File: src/rtl/chunk_pkg.sv
// Shared constants and helpers for the chunk-stream blocks: default geometry,
// length-field sizing and normalisation of a requested chunk count.
package chunk_pkg;

  localparam int DEF_CHUNK_BITS = 4;
  localparam int DEF_NUM_CHUNKS = 8;

  // Width needed to encode a chunk count in the range 0..num_chunks.
  function automatic int len_bits(input int num_chunks);
    return $clog2(num_chunks + 1);
  endfunction

  // A request of 0 means a full word; anything larger than a word is clamped.
  function automatic int norm_len(input int len, input int num_chunks);
    if (len == 0 || len > num_chunks) begin
      return num_chunks;
    end
    return len;
  endfunction

endpackage

File: src/rtl/chunk_select.sv
// Combinational chunk mux: picks one CHUNK_BITS-wide slice of a word by
// emission index, counting from the low or high end of the word.
module chunk_select
  import chunk_pkg::*;
#(
  parameter int CHUNK_BITS = DEF_CHUNK_BITS,
  parameter int NUM_CHUNKS = DEF_NUM_CHUNKS,
  parameter int MSB_FIRST  = 0,
  parameter int IDX_BITS   = len_bits(DEF_NUM_CHUNKS)
) (
  input  logic [NUM_CHUNKS*CHUNK_BITS-1:0] data,
  input  logic [IDX_BITS-1:0]              index,
  output logic [CHUNK_BITS-1:0]            chunk
);

  logic [IDX_BITS-1:0] sel;

  // MSB-first walks down from the top chunk, so short words send their top chunks.
  always_comb begin
    if (MSB_FIRST != 0) begin
      sel = IDX_BITS'(NUM_CHUNKS - 1) - index;
    end else begin
      sel = index;
    end
  end

  always_comb begin
    chunk = '0;
    for (int k = 0; k < NUM_CHUNKS; k++) begin
      if (sel == IDX_BITS'(k)) begin
        chunk = data[k*CHUNK_BITS +: CHUNK_BITS];
      end
    end
  end

endmodule

File: src/rtl/chunk_serializer.sv
// Word-to-chunk serializer with an ACTIVE slot being emitted and a PENDING
// slot that lets the next word start on the cycle after the current one retires.
module chunk_serializer
  import chunk_pkg::*;
#(
  parameter int CHUNK_BITS  = DEF_CHUNK_BITS,
  parameter int NUM_CHUNKS  = DEF_NUM_CHUNKS,
  parameter int MSB_FIRST   = 0,
  localparam int DATA_BITS  = NUM_CHUNKS * CHUNK_BITS,
  localparam int LEN_BITS   = len_bits(NUM_CHUNKS)
) (
  input  logic                  clk,
  input  logic                  reset_n,
  input  logic                  in_valid,
  output logic                  in_ready,
  input  logic [DATA_BITS-1:0]  in_data,
  input  logic [LEN_BITS-1:0]   in_len,
  output logic                  out_valid,
  input  logic                  out_ready,
  output logic [CHUNK_BITS-1:0] out_bits,
  output logic                  out_last
);

  // Handshakes: a transfer happens on a rising edge where valid && ready.
  // valid never depends on ready; once raised, valid and payload hold until
  // the transfer. in_ready depends only on registered state.

  logic                 act_valid;
  logic [DATA_BITS-1:0] act_data;
  logic [LEN_BITS-1:0]  act_len;
  logic [LEN_BITS-1:0]  index;

  logic                 pend_valid;
  logic [DATA_BITS-1:0] pend_data;
  logic [LEN_BITS-1:0]  pend_len;

  logic                  accept;
  logic                  fire;
  logic                  at_last;
  logic                  retire;
  logic                  to_active;
  logic [LEN_BITS-1:0]   in_len_norm;
  logic [CHUNK_BITS-1:0] sel_chunk;

  assign in_ready    = !pend_valid;
  assign accept      = in_valid && in_ready;
  assign fire        = act_valid && out_ready;
  assign at_last     = act_valid && (index == act_len - LEN_BITS'(1));
  assign retire      = fire && at_last;
  assign to_active   = !act_valid || (retire && !pend_valid);
  assign in_len_norm = LEN_BITS'(norm_len(int'(in_len), NUM_CHUNKS));

  chunk_select #(
    .CHUNK_BITS (CHUNK_BITS),
    .NUM_CHUNKS (NUM_CHUNKS),
    .MSB_FIRST  (MSB_FIRST),
    .IDX_BITS   (LEN_BITS)
  ) u_select (
    .data  (act_data),
    .index (index),
    .chunk (sel_chunk)
  );

  assign out_valid = act_valid;
  assign out_last  = at_last;
  assign out_bits  = act_valid ? sel_chunk : '0;

  always_ff @(posedge clk or negedge reset_n) begin
    if (!reset_n) begin
      act_valid  <= 1'b0;
      act_data   <= '0;
      act_len    <= '0;
      index      <= '0;
      pend_valid <= 1'b0;
      pend_data  <= '0;
      pend_len   <= '0;
    end else begin
      if (fire) begin
        if (at_last) begin
          if (pend_valid) begin
            act_data   <= pend_data;
            act_len    <= pend_len;
            index      <= '0;
            pend_valid <= 1'b0;
          end else begin
            act_valid <= 1'b0;
          end
        end else begin
          index <= index + LEN_BITS'(1);
        end
      end

      // Accept implies PENDING is empty, so this never collides with the
      // PENDING-to-ACTIVE move above; its ACTIVE writes take priority.
      if (accept) begin
        if (to_active) begin
          act_valid <= 1'b1;
          act_data  <= in_data;
          act_len   <= in_len_norm;
          index     <= '0;
        end else begin
          pend_valid <= 1'b1;
          pend_data  <= in_data;
          pend_len   <= in_len_norm;
        end
      end
    end
  end

endmodule

File: config.mk
export PLATFORM = ihp-sg13g2
export DESIGN_NAME = chunk_serializer
export DESIGN_NICKNAME = d
export VERILOG_FILES = /design/src/rtl/chunk_pkg.sv /design/src/rtl/chunk_select.sv /design/src/rtl/chunk_serializer.sv
export SDC_FILE = /design/constraint.sdc
export NUM_CORES = 1
export LEC_CHECK = 0
export BUFFER_PORTS_ARGS = -buffer_cell sg13g2_buf_1
export CORE_MARGIN = 20
export CORE_UTILIZATION = 53
export DETAILED_ROUTE_END_ITERATION = 8
export PLACE_DENSITY = 0.81
export SLEW_MARGIN = 20
export SYNTH_ARGS = -nofsm -noshare
export SYNTH_HDL_FRONTEND = slang
export SYNTH_SLANG_ARGS = --single-unit
File: constraint.sdc
create_clock -name clk -period 1.3 [get_ports clk]
set_clock_uncertainty 0.05 [all_clocks]
set_input_delay 0.065 -clock clk [delete_from_list [all_inputs] [get_ports clk]]
set_output_delay 0.065 -clock clk [all_outputs]
set_load 0.1 [all_outputs]
**Word-level counts from Yosys, hierarchy flattened**

Cells that the tools add are included.

- Word-level logic and storage cells: 67
- Input bits: 40
- Output and inout port bits: 7
- Flip-flop bits (word level): 78

- Bitwise operators: 1
- Equal/unequal tests: 8
- Add/sub/neg operators: 2
- Magnitude comparators: 1
- Mux-type cells: 36
- Reduce and logical (&&, ||, !) cells: 12

Operator list:

| kind | number |
|---|---|
| two-way mux 32 bit | 5 |
| two-way mux 4 bit | 21 |
| == test 4 x 3 -> 1 bit, second input constant | 4 |
| two-way mux 1 bit | 10 |
| == test 4 x 2 -> 1 bit, second input constant | 2 |
| logical NOT 4 bit | 2 |
| logical AND 1 bit | 5 |
| adder 4 x 1 -> 4 bit, second input constant | 1 |
| == test 4 x 1 -> 1 bit, second input constant | 1 |
| == test 4 bit | 1 |
| > comparator 4 bit, second input constant | 1 |
| subtractor 4 x 1 -> 4 bit, second input constant | 1 |
| logical NOT 1 bit | 2 |
| logical OR 1 bit | 2 |
| AND reduction 2 bit | 1 |
| inverter 1 bit | 1 |

**Depth between registers and ports, before layout**

Gate-level depths: netlist of the first run.

- Depth in word-level cells: 10
- Mapped depth: 9
- Depth with buffers taken out: 6

**Hierarchy**

A second synthesis of the first run with hierarchy kept.

- Cells, all modules: 314
- Area total of the unflattened synthesis: 7184.6 µm²

By module, submodules not included:

| module | area each (µm²) | instances | cells each |
|---|---|---|---|
| chunk_serializer | 6562.6 | 1 | 257 |
| chunk_select | 622.0 | 1 | 57 |

**Worst setup path before layout of the first run**

Ideal clock, no wire load.

- Path type: register -> register
- From: register act_valid, in the netlist out_valid
- To: register act_len[3]
- Cell stages (with the launch flop): 7
- Arrival time: 1.387 ns
- Path slack: -0.258 ns
- Path buffers: 2
- Period minus slack after synthesis: 1.558 ns
- Setup time: 0.122 ns
- Path through: dfrbpq_1 -> nand2_1 -> nor4_2 -> buf_8 -> buf_16 -> mux2_1 -> mux2_1

- Word-level cells in the longest chain between the ends: 6
- Elaborated cells between the ends (all ways): 10
- Those cells by class: mux: 4; reduce/logical: 6

RTL lines:

| what | RTL line | source |
|---|---|---|
| start, declared | chunk_serializer.sv:28 | `logic act_valid;` |
| start signal, assigned | chunk_serializer.sv:70 | `act_valid <= 1'b0;` |
| start signal, assigned | chunk_serializer.sv:86 | `act_valid <= 1'b0;` |
| start signal, assigned | chunk_serializer.sv:97 | `act_valid <= 1'b1;` |
| logical AND 1 bit (on tied branches) | chunk_serializer.sv:47, chunk_serializer.sv:48 |  |
| logical AND 1 bit | chunk_serializer.sv:49 | `assign retire = fire && at_last;` |
| logical AND 1 bit | chunk_serializer.sv:50 | `assign to_active = !act_valid \|\| (retire && !pend_valid);` |
| logical OR 1 bit | chunk_serializer.sv:50 |  |
| two-way mux 4 bit | chunk_serializer.sv:96 | `if (to_active) begin` |
| two-way mux 4 bit (*) | chunk_serializer.sv:95 | `if (accept) begin` |
| end signal, assigned | chunk_serializer.sv:82 | `act_len <= pend_len;` |
| end signal, assigned | chunk_serializer.sv:99 | `act_len <= in_len_norm;` |
| end, declared | chunk_serializer.sv:30 | `logic [LEN_BITS-1:0] act_len;` |

Mark *: on every way between the ends. The rest lies on a longest branch, timed or not.
A chain may end at the register's enable or synchronous reset.

**Worst setup path in the final report of the first run**

- From: register act_len[1]
- To: register act_len[0]

- Word-level cells in the longest chain between the ends: 8
- Elaborated cells between the ends (all ways): 10
- Those cells by class: add/sub: 1; eq/ne: 1; mux: 4; reduce/logical: 4

RTL lines:

| what | RTL line | source |
|---|---|---|
| subtractor 4 x 1 -> 4 bit (*) | chunk_serializer.sv:48 | `assign at_last = act_valid && (index == act_len - LEN_BITS'(1));` |
| == test 4 bit (*) | chunk_serializer.sv:48 |  |
| logical AND 1 bit (*) | chunk_serializer.sv:48 |  |
| logical AND 1 bit | chunk_serializer.sv:49 |  |
| logical AND 1 bit | chunk_serializer.sv:50 |  |
| logical OR 1 bit | chunk_serializer.sv:50 |  |
| two-way mux 4 bit | chunk_serializer.sv:96 |  |
| two-way mux 4 bit (*) | chunk_serializer.sv:95 |  |

Marks and branches as above.

==> results of run 1 <==
-- final timing paths --
check                               from            end
min in group asynchronous        reset_n  pend_data[21]
max reg2reg                   act_len[1]     act_len[0]
min                            out_ready       index[0]
max                           act_len[1]     act_len[0]
max in group asynchronous        reset_n     act_len[3]
min reg2reg                pend_data[22]  pend_data[22]
-- power groups by stage --
stage | Combinational (mW) | Sequential, mW | Clock [mW]
finish | 0.165 | 3.23 | 1.76
global route | 0.177 | 3.22 | 1.85
CTS | 0.157 | 3.23 | 1.71
detailed placement | 0.0881 | 3.26 | 0
global placement | 0.0847 | 3.26 | 0
floorplan | 0.00441 | 3.26 | 0
-- cell type report --
class	count	area, µm²
timing repair buffer	184	2727
fill	414	3041
multi-input combinational	205	3108
sequential	78	3836
clock inverter	2	10.89
inverter	4	25.40
clock buffer	29	479.0
-- metrics by stage --
| stage | cell area [µm²] | instances |
|---|---|---|
| 2_1_floorplan | 7307 | 304 |
| 3_3_place_gp | 8052 | 395 |
| 3_5_place_dp | 8052 | 395 |
| 4_1_cts | 9771 | 482 |
| 5_1_grt | 10190 | 502 |
| 6_report | 10190 | 502 |
-- worst max-delay path, delay by kind of cell (launching register included) --
| kind | cells | cell delay, ps |
|---|---|---|
| buffers and inverters | 3 | 310 |
| AO/OA/AOI/OAI | 1 | 100 |
| AND/OR/NAND/NOR | 1 | 210 |
| XOR/XNOR | 1 | 130 |
| flip-flops | 1 | 210 |
| multiplexers | 3 | 490 |
-- layer usage --
metal | GRT usage | vias up
Metal1 | - | 1571
Metal2 | 0.2489 | 1752
Metal3 | 0.1250 | 259
Metal4 | 0.008835 | 2
Metal5 | 0 | -
-- cells by family (layout without fill, tap and decap cells) --
| group | count (synthesis) | count (layout) |
|---|---|---|
| muxes | 114 | 114 |
| buffers and inverters | 21 | 219 |
| xor gates and xnor gates | 3 | 3 |
| DFF | 78 | 78 |
| AOI/OAI and AO/OA | 41 | 41 |
| and+or+nand+nor | 47 | 47 |
-- state kept, by name, summed over array words and instances, names as in the netlist --
signal and flops:
index 4, out_valid 1, pend_data 32, act_data 32
pend_len 4, act_len 4, pend_valid 1
-- what timing repair did --
item,4_1_cts,5_1_grt
endpoints found under the hold margin,77,0
endpoints found under the setup margin,81,82
setup buffers,18,21
gates resized for setup,52,32
pin swaps,18,29
hold buffers,38,0
-- layout by cell type, fill, tap and decap left out, types with 3 or more instances in the layout --
master / count
a21oi_2: 13
dfrbpq_2: 8
and2_1: 3
buf_8: 41
dfrbpq_1: 70
nor2b_1: 3
nor2_2: 11
or2_1: 3
inv_1: 4
buf_1: 104
a221oi_1: 7
nand3_1: 3
o21ai_1: 6
dlygate4sd3_1: 38
mux2_1: 114
buf_2: 12
nor2b_2: 5
buf_16: 16
a21oi_1: 5
a22oi_1: 9
nand2_1: 7
==> out/results.txt, run 1 <==
P&R area growth vs syn -> 40.21%
CP max-delay cell -> dfrbpq_2
Antenna Nets Post-Route -> 0
Worst EP required -> 1480 ps
Post-synth top cells -> mux2_1 (114), dfrbpq_1 (78), a21oi_1 (17), nor2_1 (12), a22oi_1 (9)
DRT Wirelength -> 18500 µm
max cap viols -> 0
H-tree depth -> 4
Post-layout nets -> 530
Final Cycle Share -> 1.244
First-pass DRT Iterations -> 5
CTS Buf Count -> 17
Sum Neg Setup Slack -> -19650 ps
status -> finished, violations left
Syn Inst Count -> 304
Die Width -> 157.1 µm
CP peak stage delay -> 210 ps
Post-Syn Area -> 7265 µm²
failing checks -> fanout limit, setup timing
Clock Power Share -> 0.342
top cells by area, synth -> dfrbpq_1 (53%), mux2_1 (28%), buf_16 (3.7%)
Power, Total -> 5.155 mW
GRT Residual Overflow -> 0
num ports -> 47
Crit path top cell by count -> mux2_1
Tmin final -> 1618 ps
Slew headroom -> 0.8278
crit end category -> flip-flop
top cell type's share of synthesized area -> 0.5260
worst skew pair latency -> 350 ps
Main synth FF type -> dfrbpq_1
post-synthesis register bit count -> 78
main combinational cell family by area after synthesis -> multiplexers
PortBufs -> 46
max-fanout violation count -> 1
Yosys top cell by area -> dfrbpq_1
final hold slack -> 76.13 ps
Max rail drop VDD -> 0.01051 V
leakage -> 317.1 nW
FF-to-FF setup slack -> -320 ps
Vias -> 3584
Metal2 WL -> 9710 µm
Hold Crit Class -> in2reg
Crit Path Category -> reg2reg
total clock sinks -> 78
initial core utilization -> 0.5492
Root Buffer -> buf_4
CTS max path bufs -> 2
Top Metal Used -> Metal5
largest net degree at the start of global routing -> 17
Compound-Gate Fraction of Synth Area -> 0.05990
Worst Setup Start Kind -> flip-flop
crit-path max FO -> 4
die area -> 24670 µm²
Via density -> 7.139
count of cell types in the netlist -> 27
final core utilization -> 0.7701
wire length on Metal3 -> 6887 µm
tap cell count -> 0
Final Hold Fails -> 0
power density over the cells -> 506.1 nW/µm²
most common cell in the netlist -> mux2_1
number of diodes -> 0
Metal4 WL -> 1890 µm
CTS clk-pin slew, worst paths -> 40 ps
FP Rows -> 30
initial antenna violation count -> 0
residual DRC count -> 0
CP cell instances -> xnor2_1, mux2_1, o21ai_1, nor4_2, buf_2, buf_8, buf_8, mux2_1, mux2_1
TritonCTS clock tree -> built
Seq/Total Area, Yosys -> 0.5260
XOR/XNOR Fraction of Synth Area -> 0.005994
synth warn -> 1
switching share of total power -> 0.1547
final worst slack -> -317.5 ps
mux cell area share after synthesis -> 0.2847
hpwl dp -> 9609 µm
sequential power share -> 0.626
worst-margin pin slew -> 431.7 ps
first-pass GRT wire length -> 24360 µm
vias in the first global route -> 3301
Final Max Slew Viols -> 0
syn_area_per_cell -> 23.90 µm²
worst reg-to-reg path cell count -> 9
FMAX -> 618.2 MHz
simple-gate share of the synthesized area -> 0.05720
Net Sw Power -> 0.7972 mW
Worst EP arrival -> 1790 ps
Comb pwr share -> 0.032
Int Pwr -> 4.357 mW
syn nets -> 344
RSZ-0062 raised after global routing -> true
fraction of layout cells with a size suffix above 1 -> 0.2311
# setup viols final -> 82
detailed-route wire length per cell -> 36.85 µm
Tot GR Track Use -> 0.09170
Hold Path Stages -> 4
DR iter-0 viols -> 313
Die Y -> 157.1 µm
gpl congestion -> 0.4972
DP Worst Slack -> -151.4 ps
Core ar. -> 13230 µm²
Note: power is estimated with default switching activity, not from simulation.
==> inputs of run 2 (changes only) <==
--- a/config.mk
+++ b/config.mk
@@ -10,6 +10,7 @@
 export CORE_UTILIZATION = 53
 export DETAILED_ROUTE_END_ITERATION = 8
 export PLACE_DENSITY = 0.81
+export REMOVE_ABC_BUFFERS = 1
 export SLEW_MARGIN = 20
 export SYNTH_ARGS = -nofsm -noshare
 export SYNTH_HDL_FRONTEND = slang
==> run 2 against run 1 <==
  * The flow still finishes with violations (fanout limit, setup timing)
  * Final cell count decreased by 4.4%
  * Utilization down 1.5 points
  * Die area did not move
  * Flip-flop and latch count is the same
  * Critical path depth unchanged
  * Power decreased by 4.4%
  * Largest power group unchanged
==> out/results.txt, run 2 (synthesis gave the netlist of run 1 again) <==
worst skew pair latency -> 340 ps (about the same)
Worst Setup Start Kind -> flip-flop
commonest non-fill, non-tap cell in the layout -> mux2_1
FP Rows -> 30 (unchanged)
GRT Residual Overflow -> 0 (unchanged)
Antenna Nets Post-Route -> 0 (unchanged)
Via density -> 6.523 (-8.6%)
vias in the first global route -> 3123 (-5.4%)
initial core utilization -> 0.5492 (unchanged)
Hold Crit Class -> in2async
CTS max path bufs -> 2 (unchanged)
Slew headroom -> 0.8297 (+0.001878)
RSZ-0062 raised after global routing -> true
largest registers -> act_data x32, pend_data x32
fraction of layout cells with a size suffix above 1 -> 0.2396 (+0.008508)
FMAX -> 635.4 MHz (+2.8%)
Final Max Slew Viols -> 0 (unchanged)
crit end category -> flip-flop
detailed-route wire length per cell -> 32.46 µm (-12%)
DP Worst Slack -> -157.8 ps (-6.321 ps)
Die Y -> 157.1 µm (unchanged)
H-tree depth -> 4 (unchanged)
tap cell count -> 0 (unchanged)
TritonCTS clock tree -> built
PortBufs -> 46 (unchanged)
gpl congestion -> 0.5043 (+1.4%)
DRT Wirelength -> 15580 µm (-16%)
worst-margin pin slew -> 427.0 ps (-4.709 ps)
Vias -> 3131 (-13%)
Tmin final -> 1574 ps (-43.83 ps)
Post-layout nets -> 520 (-1.9%)
most frequent cells in the layout -> mux2_1 (114), buf_1 (78), dfrbpq_1 (71)
Max rail drop VDD -> 0.007010 V (-33%)
status -> finished, violations left
CP peak stage delay -> 230 ps (+20 ps)
max cap viols -> 0 (unchanged)
leakage -> 317.4 nW (about the same)
DR iter-0 viols -> 214 (-32%)
residual DRC count -> 0 (unchanged)
Buf/Inv on CP -> 3 (unchanged)
Final Hold Fails -> 0 (unchanged)
Core ar. -> 13230 µm² (unchanged)
dpl cell area -> 8011 µm² (-0.52%)
hpwl dp -> 9170 µm (-4.6%)
max-fanout violation count -> 1 (unchanged)
num ports -> 47 (unchanged)
CTS clk-pin slew, worst paths -> 40 ps (about the same)
register area -> 3834 µm² (about the same)
total clock sinks -> 78 (unchanged)
Final Cycle Share -> 1.211 (-0.03372)
final worst slack -> -273.7 ps (+43.83 ps)
power density over the cells -> 493.7 nW/µm² (-2.4%)
Worst EP required -> 1470 ps (about the same)
die area -> 24670 µm² (unchanged)
number of diodes -> 0 (unchanged)
first-pass GRT wire length -> 21990 µm (-9.7%)
CP max-delay cell -> xor2_1
CP cell instances -> xor2_1, a21oi_2, a21o_1, nand3_1, buf_4, and4_2, buf_16, buf_16, mux2_1
Die Width -> 157.1 µm (unchanged)
Multi-input gate area -> 3099 µm² (-0.29%)
P&R area growth vs syn -> 37.46%
Tot GR Track Use -> 0.08186 (-0.009838)
Root Buffer -> buf_4
Worst EP arrival -> 1740 ps (-50 ps)
Crit Path Category -> reg2reg
First-pass DRT Iterations -> 4 (-1)
initial antenna violation count -> 0 (unchanged)
Largest delay share family, worst path -> buffers and inverters
largest net degree at the start of global routing -> 17 (unchanged)
failing checks -> fanout limit, setup timing
Crit path top cell by count -> buf_16
filler cell count -> 456 (+10%)
CTS Buf Count -> 17 (unchanged)
# setup viols final -> 82 (unchanged)
crit-path max FO -> 8 (+4)
Post-Layout Inst Area -> 9986 µm² (-2.0%)
==> run 2: cell count changes in the layout (fill, tap and decap cells not counted), sizes merged <==
cell	delta
buf	-23
dlygate4sd3	+1
==> run 2: timing repair <==
action | CTS | global route
hold buffers | 39 | 0
pin swaps | 15 | 17
gates resized for setup | 68 | 30
setup buffers | 14 | 14
hold endpoints to repair | 72 | 0
endpoints found under the setup margin | 80 | 82
==> run 2: layout make-up <==
type,count,share of cell area
sequential,78,0.3839
inverter,4,0.002725
timing repair buffer,174,0.2627
clock buffer,17,0.03924
multi-input combinational,205,0.3103
clock inverter,2,0.001090
==> run 2: power breakdown <==
part	internal, mW	total, mW	switching, mW
sequential	3.23	3.23	0
combinational	0.0960	0.164	0.0682
clock	0.932	1.54	0.604
==> run 2: stage by stage <==
| step | utilization | hold WS (ps) | instances | total power, mW | TNS [ps] |
|---|---|---|---|---|---|
| floorplan | - | 112.0 | 287 | 3.269 | -69300 |
| global placement | 0.6056 | 217.2 | 396 | 3.348 | -6498 |
| detailed placement | 0.6056 | 220.9 | 396 | 3.352 | -9066 |
| CTS | 0.7303 | 18.67 | 468 | 4.943 | -7178 |
| global route | 0.7550 | 40.42 | 480 | 5.050 | -24100 |
| finish | 0.7550 | 46.32 | 480 | 4.930 | -18220 |
==> run 2: layer usage <==
layer | vias up | wire length (µm) | global-route usage
Metal1 | 1536 | - | -
Metal2 | 1437 | 8120 | 0.2152
Metal3 | 154 | 6214 | 0.1207
Metal4 | 4 | 1234 | 0.003008
Metal5 | - | 13 | 0
==> run 2: worst register-to-register path, stage delays in order, from the launching register on <==
cell and delay (ps):
dfrbpq_2 200, xor2_1 230, a21oi_2 80, a21o_1 150, nand3_1 60, buf_4 110, and4_2 220, buf_16 120
buf_16 80, mux2_1 160
==> run 2: final timing paths <==
check	startpoint	to	slack, ps	cells after the start
min reg2reg	pend_data[20]	pend_data[20]	270	1
max	index[3]	pend_data[14]	-270	9
min in group clk	in_len[0]	pend_len[3]	50	4
max in group asynchronous	reset_n	act_len[1]	850	3
min	reset_n	pend_data[7]	50	1
max reg2reg	index[3]	pend_data[14]	-270	9
==> inputs of run 3 (changes only) <==
--- a/config.mk
+++ b/config.mk
@@ -9,7 +9,7 @@
 export CORE_MARGIN = 20
 export CORE_UTILIZATION = 53
 export DETAILED_ROUTE_END_ITERATION = 8
-export PLACE_DENSITY = 0.81
+export PLACE_DENSITY = 0.78
 export REMOVE_ABC_BUFFERS = 1
 export SLEW_MARGIN = 20
 export SYNTH_ARGS = -nofsm -noshare
==> run 3 against run 2 <==
  * The flow still finishes with violations (fanout limit, setup timing)
  * Sequential share of layout area up 0.86 points
  * Power up 0.22%
  * Via count up 0.77%
  * Largest cell class unchanged
  * Combinational power about the same
  * Utilization down 1.7 points
  * Clock power about the same
==> out/results.txt, run 3 (synthesis gave the netlist of run 1 again) <==
DRT Wirelength -> 15000 µm (-3.7%)
residual DRC count -> 0 (unchanged)
Sum Neg Setup Slack -> -24490 ps (-6275 ps)
CTS Buf Count -> 17 (unchanged)
initial antenna violation count -> 0 (unchanged)
instance count on the critical path -> 11 (+2)
Final Max Slew Viols -> 0 (unchanged)
leakage -> 323.7 nW (+2.0%)
most frequent cells in the layout -> mux2_1 (114), buf_1 (96), dfrbpq_1 (71)
Hold Path Stages -> 3
max cap viols -> 0 (unchanged)
H-tree depth -> 4 (unchanged)
CP max-delay cell -> dfrbpq_2
number of diodes -> 0 (unchanged)
crit end category -> flip-flop
final worst slack -> -351.2 ps (-77.53 ps)
hold_sp -> in_len[3]
Worst EP arrival -> 1820 ps (+80 ps)
worst reg-to-reg path cell count -> 11 (+2)
hpwl dp -> 9374 µm (+2.2%)
Final Cycle Share -> 1.270 (+0.05964)
RSZ-0062 raised after global routing -> true
DP Worst Slack -> -218.8 ps (-61.01 ps)
Setup crit start -> act_len[1]
first-pass GRT wire length -> 22080 µm (+0.40%)
detailed-route wire length per cell -> 30.67 µm (-5.5%)
status -> finished, violations left
PortBufs -> 46 (unchanged)
Root Buffer -> buf_4
Worst R2R Start -> act_len[1]
largest net degree at the start of global routing -> 17 (unchanged)
Die Width -> 157.1 µm (unchanged)
Post-Layout Inst Area -> 9767 µm² (-2.2%)
vias in the first global route -> 3255 (+4.2%)
filler cell count -> 470 (+3.1%)
failing checks -> fanout limit, setup timing
Tmin final -> 1651 ps (+77.53 ps)
Max rail drop VDD -> 0.005180 V (-26%)
Vias -> 3155 (+0.77%)
Buf/Inv on CP -> 5 (+2)
Via density -> 6.452 (-1.1%)
CP cell instances -> buf_8, nor2_2, buf_1, a21oi_2, a21o_1, nand3_1, buf_1, and4_2, buf_8, buf_2, mux2_1
FMAX -> 605.6 MHz (-4.7%)
First-pass DRT Iterations -> 4 (unchanged)
initial core utilization -> 0.5492 (unchanged)
Largest delay share family, worst path -> buffers and inverters
TritonCTS clock tree -> built
tap cell count -> 0 (unchanged)
worst skew pair latency -> 330 ps (about the same)
total clock sinks -> 78 (unchanged)
fraction of layout cells with a size suffix above 1 -> 0.2004 (-0.03917)
DR iter-0 viols -> 149 (-30%)
dpl cell area -> 7991 µm² (-0.25%)
GRT Residual Overflow -> 0 (unchanged)
Crit Path Category -> reg2reg
P&R area growth vs syn -> 34.44%
die area -> 24670 µm² (unchanged)
FP Rows -> 30 (unchanged)
CTS max path bufs -> 2 (unchanged)
Core ar. -> 13230 µm² (unchanged)
num ports -> 47 (unchanged)
CTS clk-pin slew, worst paths -> 30 ps (about the same)
largest registers -> act_data x32, pend_data x32
max-fanout violation count -> 1 (unchanged)
Worst Setup Start Kind -> flip-flop
final hold slack -> 55.52 ps (+9.198 ps)
Post-layout nets -> 529 (+1.7%)
Slew headroom -> 0.8309 (+0.001229)
CP peak stage delay -> 210 ps (-20 ps)
Final Hold Fails -> 0 (unchanged)
final core utilization -> 0.7384 (-0.01660)
Antenna Nets Post-Route -> 0 (unchanged)
commonest non-fill, non-tap cell in the layout -> mux2_1
Tot GR Track Use -> 0.08026 (-0.001599)
Worst EP required -> 1460 ps (about the same)
Hold Crit Class -> in2reg
# setup viols final -> 82 (unchanged)
worst-margin pin slew -> 423.9 ps (-3.081 ps)
crit-path max FO -> 6 (-2)
Die Y -> 157.1 µm (unchanged)
power density over the cells -> 505.9 nW/µm² (+2.5%)
gpl congestion -> 0.5045 (about the same)
-- run 3: cell types whose count changed in the layout (fill, tap and decap cells not counted), moves of 2 or more --
cell	change
buf_1	+18
nor2b_2	+2
a21oi_1	+7
nor2b_1	-2
nor2_2	-2
nor2_1	+2
buf_8	-4
a21oi_2	-7
buf_16	-5
-- run 3: layer usage --
metal / part of all wire / vias to the layer above / wire length [µm] / GRT usage
Metal1: - / 1545 / - / -
Metal2: 0.53 / 1437 / 7891 / 0.2045
Metal3: 0.41 / 173 / 6086 / 0.1249
Metal4: 0.068 / 0 / 1021 / 0.0009398
Metal5: 0 / - / 0 / 0
-- run 3: final cells by class --
type	count	area, µm²	share of cell area
clock buffer	17	391.9	0.04013
clock inverter	2	10.89	0.001115
multi-input combinational	205	3066	0.3140
sequential	78	3834	0.3925
timing repair buffer	183	2440	0.2499
inverter	4	23.59	0.002415
-- run 3: what timing repair did --
item                                   4_1_cts  5_1_grt
gates resized for setup                     50       24
setup buffers                               25        9
pin swaps                                   19       12
hold buffers                                39        1
setup endpoints to repair                   81       81
endpoints found under the hold margin       73        2
-- run 3: per-stage QoR --
| step | power, mW | std cells |
|---|---|---|
| detailed placement | 3.346 | 401 |
| global route | 5.068 | 489 |
| floorplan | 3.269 | 287 |
| CTS | 4.935 | 481 |
| global placement | 3.344 | 401 |
| finish | 4.941 | 489 |
-- run 3: power by group --
group,internal (mW),switching (mW)
clock network,0.931,0.619
registers,3.23,0
logic,0.0926,0.0678
-- run 3: path summary, 6_finish.rpt --
check | end | slack (ps)
min in group asynchronous | act_data[5] | 260
max | pend_data[27] | -350
min reg2reg | pend_data[24] | 270
max reg2reg | pend_data[27] | -350
min | pend_len[3] | 60
max in group asynchronous | out_valid | 410
-- run 3: worst min-delay path, cell delays in order --
cell	delay, ps
buf_1	80
or2_1	120
mux2_1	100
